`src/rtl/mul_pkg.sv`:
```
// rtl/mul_pkg.sv - shared types and helpers for the radix-4 Booth multiplier
// Contents: FSM state enum, Booth digit flags, iteration-count function.
package mul_pkg;

  typedef enum logic [1:0] {
    ST_IDLE = 2'd0,
    ST_BUSY = 2'd1,
    ST_DONE = 2'd2
  } mul_state_e;

  // Recoded Booth digit: value = (neg ? -1 : +1) * (two ? 2 : 1), or 0 when zero is set.
  typedef struct packed {
    logic neg;
    logic two;
    logic zero;
  } booth_digit_t;

  // Number of radix-4 digits covering a WIDTH-bit operand extended by two bits.
  function automatic int mul_iters(input int width);
    return width / 2 + 1;
  endfunction

endpackage

```
`src/rtl/booth_r4_enc.sv`:
```
// rtl/booth_r4_enc.sv - radix-4 Booth window recoder and partial-product selector
// Ports:
//   win    in   3        multiplier window {r[2i+1], r[2i], r[2i-1]}
//   m_ext  in   WIDTH+2  extended multiplicand
//   digit  out  3        recoded digit flags {neg, two, zero}
//   pp     out  WIDTH+2  digit * m_ext, two's complement
module booth_r4_enc
  import mul_pkg::*;
#(
  parameter int WIDTH = 32
) (
  input  logic [2:0]       win,
  input  logic [WIDTH+1:0] m_ext,
  output booth_digit_t     digit,
  output logic [WIDTH+1:0] pp
);

  logic             is_zero;
  logic             is_neg;
  logic             is_two;
  logic [WIDTH+1:0] mag;

  always_comb begin
    is_zero = (win == 3'b000) || (win == 3'b111);
    is_neg  = win[2] && !is_zero;
    is_two  = (win == 3'b011) || (win == 3'b100);
    // Doubling cannot overflow: the extended operand carries a spare sign bit.
    mag     = is_two ? {m_ext[WIDTH:0], 1'b0} : m_ext;
    if (is_zero) begin
      pp = '0;
    end else if (is_neg) begin
      pp = -mag;
    end else begin
      pp = mag;
    end
    digit.neg  = is_neg;
    digit.two  = is_two;
    digit.zero = is_zero;
  end

endmodule

```
`src/rtl/mul_booth_r4.sv`:
```
// rtl/mul_booth_r4.sv - sequential radix-4 Booth multiplier, two multiplier bits per cycle
// Optional build macro: MUL_BOOTH_EARLY_EXIT_EN (skip trailing zero digits in one cycle).
// Ports:
//   clk, reset                  clock, asynchronous active-high reset
//   req_valid/req_ready         request handshake; sign_m, sign_r, m, r are the operands
//   kill                        synchronous abort of any in-flight or pending operation
//   resp_valid/resp_ready       response handshake; result is the full 2*WIDTH product
module mul_booth_r4
  import mul_pkg::*;
#(
  parameter int WIDTH = 32
) (
  input  logic               clk,
  input  logic               reset,
  input  logic               req_valid,
  output logic               req_ready,
  input  logic               sign_m,
  input  logic               sign_r,
  input  logic [WIDTH-1:0]   m,
  input  logic [WIDTH-1:0]   r,
  input  logic               kill,
  output logic               resp_valid,
  input  logic               resp_ready,
  output logic [2*WIDTH-1:0] result
);

  localparam int N     = mul_iters(WIDTH);
  localparam int OP_W  = WIDTH + 2;
  localparam int ACC_W = 2 * WIDTH + 4;
  localparam int CNT_W = $clog2(N + 1);
  localparam logic [CNT_W-1:0] LAST_CNT = CNT_W'(N - 1);
  localparam logic [CNT_W-1:0] CNT_ONE  = CNT_W'(1);

  mul_state_e         state_q, state_d;
  logic [ACC_W-1:0]   acc_q, acc_d;
  logic [OP_W-1:0]    m_q, m_d;
  // Extended multiplier with the implicit zero below its LSB; bits [2:0] are the live window.
  logic [OP_W:0]      r_q, r_d;
  logic [CNT_W-1:0]   cnt_q, cnt_d;
  logic [2*WIDTH-1:0] result_q, result_d;

  booth_digit_t              digit;
  logic [OP_W-1:0]           pp;
  logic [OP_W-1:0]           acc_hi_sum;
  logic signed [ACC_W-1:0]   acc_sum;
  logic [ACC_W-1:0]          acc_step;
  logic                      step_last;
  logic                      unused_digit;

  booth_r4_enc #(.WIDTH(WIDTH)) u_enc (
    .win   (r_q[2:0]),
    .m_ext (m_q),
    .digit (digit),
    .pp    (pp)
  );

  assign unused_digit = ^digit;

`ifdef MUL_BOOTH_EARLY_EXIT_EN
  localparam int SH_W = CNT_W + 1;
  localparam logic [CNT_W-1:0] N_CNT = CNT_W'(N);
  logic            early_exit;
  logic [SH_W-1:0] shamt;
`endif

  // Datapath for one BUSY cycle: add the digit's partial product to the upper
  // half, then shift right arithmetically.
  always_comb begin
    acc_hi_sum = acc_q[ACC_W-1:OP_W] + pp;
    acc_sum    = {acc_hi_sum, acc_q[OP_W-1:0]};
`ifdef MUL_BOOTH_EARLY_EXIT_EN
    // Bits above the current window (with r_q[2] as the next overlap bit) all
    // equal means every later digit is zero, so the remaining shifts collapse
    // into one. The first BUSY cycle always takes a plain step, which keeps
    // the minimum latency at two cycles.
    early_exit = (cnt_q != '0) && ((&r_q[OP_W:2]) || !(|r_q[OP_W:2]));
    shamt      = early_exit ? {N_CNT - cnt_q, 1'b0} : SH_W'(2);
    acc_step   = acc_sum >>> shamt;
    step_last  = early_exit || (cnt_q == LAST_CNT);
`else
    acc_step   = acc_sum >>> 2;
    step_last  = (cnt_q == LAST_CNT);
`endif
  end

  always_comb begin
    state_d    = state_q;
    acc_d      = acc_q;
    m_d        = m_q;
    r_d        = r_q;
    cnt_d      = cnt_q;
    result_d   = result_q;
    req_ready  = 1'b0;
    resp_valid = 1'b0;

    case (state_q)
      ST_IDLE: begin
        req_ready = 1'b1;
      end
      ST_BUSY: begin
        if (!kill) begin
          acc_d = acc_step;
          r_d   = {{2{r_q[OP_W]}}, r_q[OP_W:2]};
          cnt_d = cnt_q + CNT_ONE;
          if (step_last) begin
            state_d  = ST_DONE;
            result_d = acc_step[2*WIDTH-1:0];
          end
        end
      end
      ST_DONE: begin
        resp_valid = 1'b1;
        req_ready  = resp_ready;
        if (resp_ready) begin
          state_d = ST_IDLE;
        end
      end
      default: begin
        state_d = ST_IDLE;
      end
    endcase

    // Kill outranks both the response handshake and a same-cycle request.
    if (kill) begin
      state_d = ST_IDLE;
    end else if (req_valid && req_ready) begin
      state_d = ST_BUSY;
      acc_d   = '0;
      m_d     = {{2{sign_m & m[WIDTH-1]}}, m};
      r_d     = {{2{sign_r & r[WIDTH-1]}}, r, 1'b0};
      cnt_d   = '0;
    end
  end

  always_ff @(posedge clk or posedge reset) begin
    if (reset) begin
      state_q  <= ST_IDLE;
      acc_q    <= '0;
      m_q      <= '0;
      r_q      <= '0;
      cnt_q    <= '0;
      result_q <= '0;
    end else begin
      state_q  <= state_d;
      acc_q    <= acc_d;
      m_q      <= m_d;
      r_q      <= r_d;
      cnt_q    <= cnt_d;
      result_q <= result_d;
    end
  end

  assign result = result_q;

endmodule

```
`config.mk`:
```
export PLATFORM = asap7
export DESIGN_NAME = mul_booth_r4
export DESIGN_NICKNAME = d
export VERILOG_FILES = /design/src/rtl/mul_pkg.sv /design/src/rtl/booth_r4_enc.sv /design/src/rtl/mul_booth_r4.sv
export SDC_FILE = /design/constraint.sdc
export NUM_CORES = 1
export LEC_CHECK = 0
export BUFFER_PORTS_ARGS = -buffer_cell BUFx2_ASAP7_75t_R
export CORE_MARGIN = 1
export CORE_UTILIZATION = 43
export CORNER = BC
export DETAILED_ROUTE_END_ITERATION = 16
export PLACE_DENSITY = 0.61
export RECOVER_POWER = 25
export REMOVE_ABC_BUFFERS = 1
export SETUP_SLACK_MARGIN = 20.0
export SLEW_MARGIN = 5
export SYNTH_ARGS = -nofsm -noshare
export SYNTH_HDL_FRONTEND = slang
export SYNTH_SLANG_ARGS = --single-unit
export TNS_END_PERCENT = 1
```
`constraint.sdc`:
```
# times in ps, capacitances in fF
create_clock -name clk -period 1040 [get_ports clk]
set_clock_uncertainty 20 [all_clocks]
set_input_delay 208 -clock clk [delete_from_list [all_inputs] [get_ports clk]]
set_output_delay 208 -clock clk [all_outputs]
set_load 2 [all_outputs]
```
==> implementation parameters <==
Parameter                              Value

Drt
  DRT iter0 DRCs ... 338
  Vias per Instance ... 7.78
  # DRC ... 0
  M4 wirelength from detailed routing ... 387 um
  Detail Route M3 WL ... 2170 um
  Number of antenna-violating nets in the routed design ... 0
  Total number of vias ... 16.1k
  Number of optimization iterations in the first detailed-route pass ... 5
  Top Metal Used ... M5
  Total routed wire length on the M2 layer ... 2160 um
  Average wire per standard cell ... 2.33 um
  Total detailed-routing wirelength ... 4830 um

Die
  DIE AREA ... 603 um2
  Y dimension of the die ... 24.6 um
  Core region area ... 505 um2
  Cell Rows ... 83
  Width of the chip ... 24.6 um
  Initial core utilization ... 43.4%
  Top-level port count ... 137

STA
  Portion of the clock cycle consumed by the worst path in the final layout ... 64.0%
  RSZ-0062 raised after global routing ... false
  TNS Setup ... 0 ps
  Minimum clock period after layout ... 666 ps
  Max Clock Freq ... 1500 MHz
  Final worst hold slack ... 16.3 ps
  Worst relative slew slack ... -1.87%
  Number of failing hold endpoints at the final stage ... 0
  Final setup violating endpoints ... 0
  Count of pins over their slew limit ... 24
  Worst Max-Slew Pin Slew ... 326 ps

Worst setup path
  Critical path's slowest cell ... DFFASRHQNx1_ASAP7_75t_R
  Most frequent cell on the critical path ... AO21x1_ASAP7_75t_R
  Endpoint kind of the worst setup timing path ... register
  Crit Path Category ... register to register
  Maximum fanout along the worst path ... 32
  Cell-by-cell trace of the critical path ... INVx2, NAND2x2, NAND2x1, AOI21x1, AOI211x1, AO32x1, XNOR2x2, AND4x1, AO211x2, AO22x1, OA31x2, AO21x1, AO21x1, XNOR2x1, OA21x2
  Worst EP arrival ... 694 ps
  Crit path depth ... 15
  Critical path data required time ... 1068 ps
  Depth of the most critical reg-to-reg path ... 15
  Kind of start point of the critical path ... register
  Top Family by Delay on Critical Path ... compound AO/OA/AOI/OAI gates
  Worst Path Buf+Inv ... 1
  Maximum cell stage delay along the critical path ... 114 ps

Synthesis
  Synthesized instance count ... 1644
  Ys flop type ... DFFASRHQNx1_ASAP7_75t_R
  Area leader, netlist ... DFFASRHQNx1_ASAP7_75t_R
  Fraction of synthesized cell area taken by the top area cell type ... 35.5%
  Number of warning messages in the yosys log ... 1
  Share of flip-flops with an asynchronous set or reset after synthesis ... 100%
  Post-synthesis sequential area ratio ... 35.5%
  Leading cell types by total area after synthesis ... DFFASRHQNx1_ASAP7_75t_R 36%, OA21x2_ASAP7_75t_R 6.9%, AO21x1_ASAP7_75t_R 5.8%, NAND2x1_ASAP7_75t_R 4.9%, OR3x1_ASAP7_75t_R 3.7%
  Synthesized area ... 219 um2
  Synthesized area per cell ... 0.133 um2
  Number of storage elements in the synthesis netlist ... 205
  Count of cell types in the netlist ... 52

Job
  Number of violations of the max-capacitance limit ... 0

Placed design
  Routability Congestion ... 0.575
  PortBufs ... 136
  Detailed placement HPWL ... 3580 um

Clock network
  Number of buffers inserted during clock tree synthesis ... 13
  TritonCTS clock tree ... built
  Post_cts resized ... 0
  Count of buffers added by post-CTS timing repair for setup ... 0
  Number of H-tree levels ... 1
  Number of buffers inserted for hold repair after clock tree synthesis ... 0
  Clock slew at the register clock pins of the worst setup and hold paths ... 13 ps
  Clock Sinks ... 205
  Cell at the root of the clock tree ... BUFx8_ASAP7_75t_R
  Skew-Pair Late Insertion Delay ... 66 ps
  CTS max path bufs ... 3

Outcome
  Violations in the final reports ... slew limit
  Outcome ... complete, but fails checks

Global route
  GRT overflow ... 0
  Number of global-route vias before repair ... 14.2k
  Total track usage ... 9.36%
  First-pass GRT wire length ... 7570 um
  Largest net degree at the start of global routing ... 65

Power
  Highest ir drop seen on vdd ... 0.00234 V
  Power density over the cells ... 7510 mW/mm2
  Total power draw ... 1.80 mW
  Leak ... 130 nW

Min path
  Hold Path Class ... register to register
  Cell count of the worst hold path ... 1

Cells and area
  Area Overhead vs Synth ... 9.54%
  Final-stage net count ... 1973
  Ratio of cells with drive above 1 in the final layout ... 30.0%
  Count of inserted antenna diode cells ... 0
  Layout filler cell count ... 2674
  Final core occ ... 47.5%
-- worst register-to-register path: cells and delay by family, from the launching register on --
kind / cells / stage delay (ps)
compound gates: 9 / 224
simple gates: 3 / 179
flops: 1 / 114
buf+inv: 1 / 70
xor+xnor: 2 / 43
-- registers in the layout (all words and copies together), names as in the netlist --
register  cells
acc_q        66
result       64
r_q          35
m_q          33
cnt_q         5
state_q       2
-- where the power goes --
group	switching (mW)	internal, mW
logic	0.585	0.557
registers	0.0867	0.342
clock network	0.110	0.121
total	0.781	1.02
-- path summary, 6_finish.rpt --
path | from | end | slack [ps]
max in group asynchronous | reset | m_q[20] | 540
min | acc_q[30] | acc_q[28] | 16
min reg2reg | acc_q[30] | acc_q[28] | 16
min in group asynchronous | reset | state_q[1] | 193
max reg2reg | r_q[2] | result[61] | 374
max | r_q[2] | result[61] | 374
-- cells by family (layout without fill, tap and decap cells) --
family	count (synthesis)	count (layout)	share of synthesized area, %
buf+inv	265	325	7.05
xor+xnor	65	65	4.79
other cells	1	205	0.0200
fa+ha+maj	16	16	0.993
simple gates	544	544	23.2
compound gates	548	548	28.5
flops	205	205	35.5
-- layout make-up --
type / count / area [um2] / share of cell area, %
Clock buffer: 18 / 4.46 / 1.86
Tie cell: 205 / 8.97 / 3.74
Tap cell: 166 / 4.84 / 2.02
Clock inverter: 4 / 0.423 / 0.176
Inverter: 158 / 6.94 / 2.90
Multi-Input combinational cell: 1173 / 126 / 52.4
Sequential cell: 205 / 77.7 / 32.4
Timing Repair Buffer: 145 / 10.7 / 4.45
-- cells in the final DEF, fill, tap and decap left out, types with 45 or more instances in the layout --
master                   count
DFFASRHQNx1_ASAP7_75t_R    205
NAND2x1_ASAP7_75t_R        123
TIEHIx1_ASAP7_75t_R        205
AND3x1_ASAP7_75t_R          85
OA21x2_ASAP7_75t_R         147
INVx1_ASAP7_75t_R          156
BUFx2_ASAP7_75t_R          140
XNOR2x2_ASAP7_75t_R         50
OAI21x1_ASAP7_75t_R         67
AND2x2_ASAP7_75t_R          64
OR3x1_ASAP7_75t_R           91
AO21x1_ASAP7_75t_R         146
NOR2x1_ASAP7_75t_R          45
-- per-stage QoR --
| stage | instance area [um2] | cells | setup WS [ps] |
|---|---|---|---|
| floorplan | 219 | 1741 | 415 |
| global placement | 235 | 2051 | 392 |
| detailed placement | 235 | 2052 | 384 |
| CTS | 240 | 2074 | 379 |
| global route | 240 | 2074 | 350 |
| finish | 240 | 2074 | 374 |
-- cell usage after synthesis (45+ instances only) --
cell type	number
DFFASRHQNx1_ASAP7_75t_R	205
INVx1_ASAP7_75t_R	156
OA21x2_ASAP7_75t_R	147
AO21x1_ASAP7_75t_R	146
NAND2x1_ASAP7_75t_R	123
BUFx2_ASAP7_75t_R	94
OR3x1_ASAP7_75t_R	92
AND3x1_ASAP7_75t_R	87
OAI21x1_ASAP7_75t_R	67
AND2x2_ASAP7_75t_R	64
XNOR2x2_ASAP7_75t_R	50
NOR2x1_ASAP7_75t_R	45
-- routing by layer --
| metal | vias up | global-route usage, % |
|---|---|---|
| M7 | - | 0 |
| M6 | 0 | 0 |
| M5 | 0 | 1.43 |
| M4 | 90 | 1.88 |
| M3 | 801 | 17.2 |
| M2 | 9177 | 25.5 |
| M1 | 6069 | - |
Note: power is estimated with default switching activity, not from simulation.
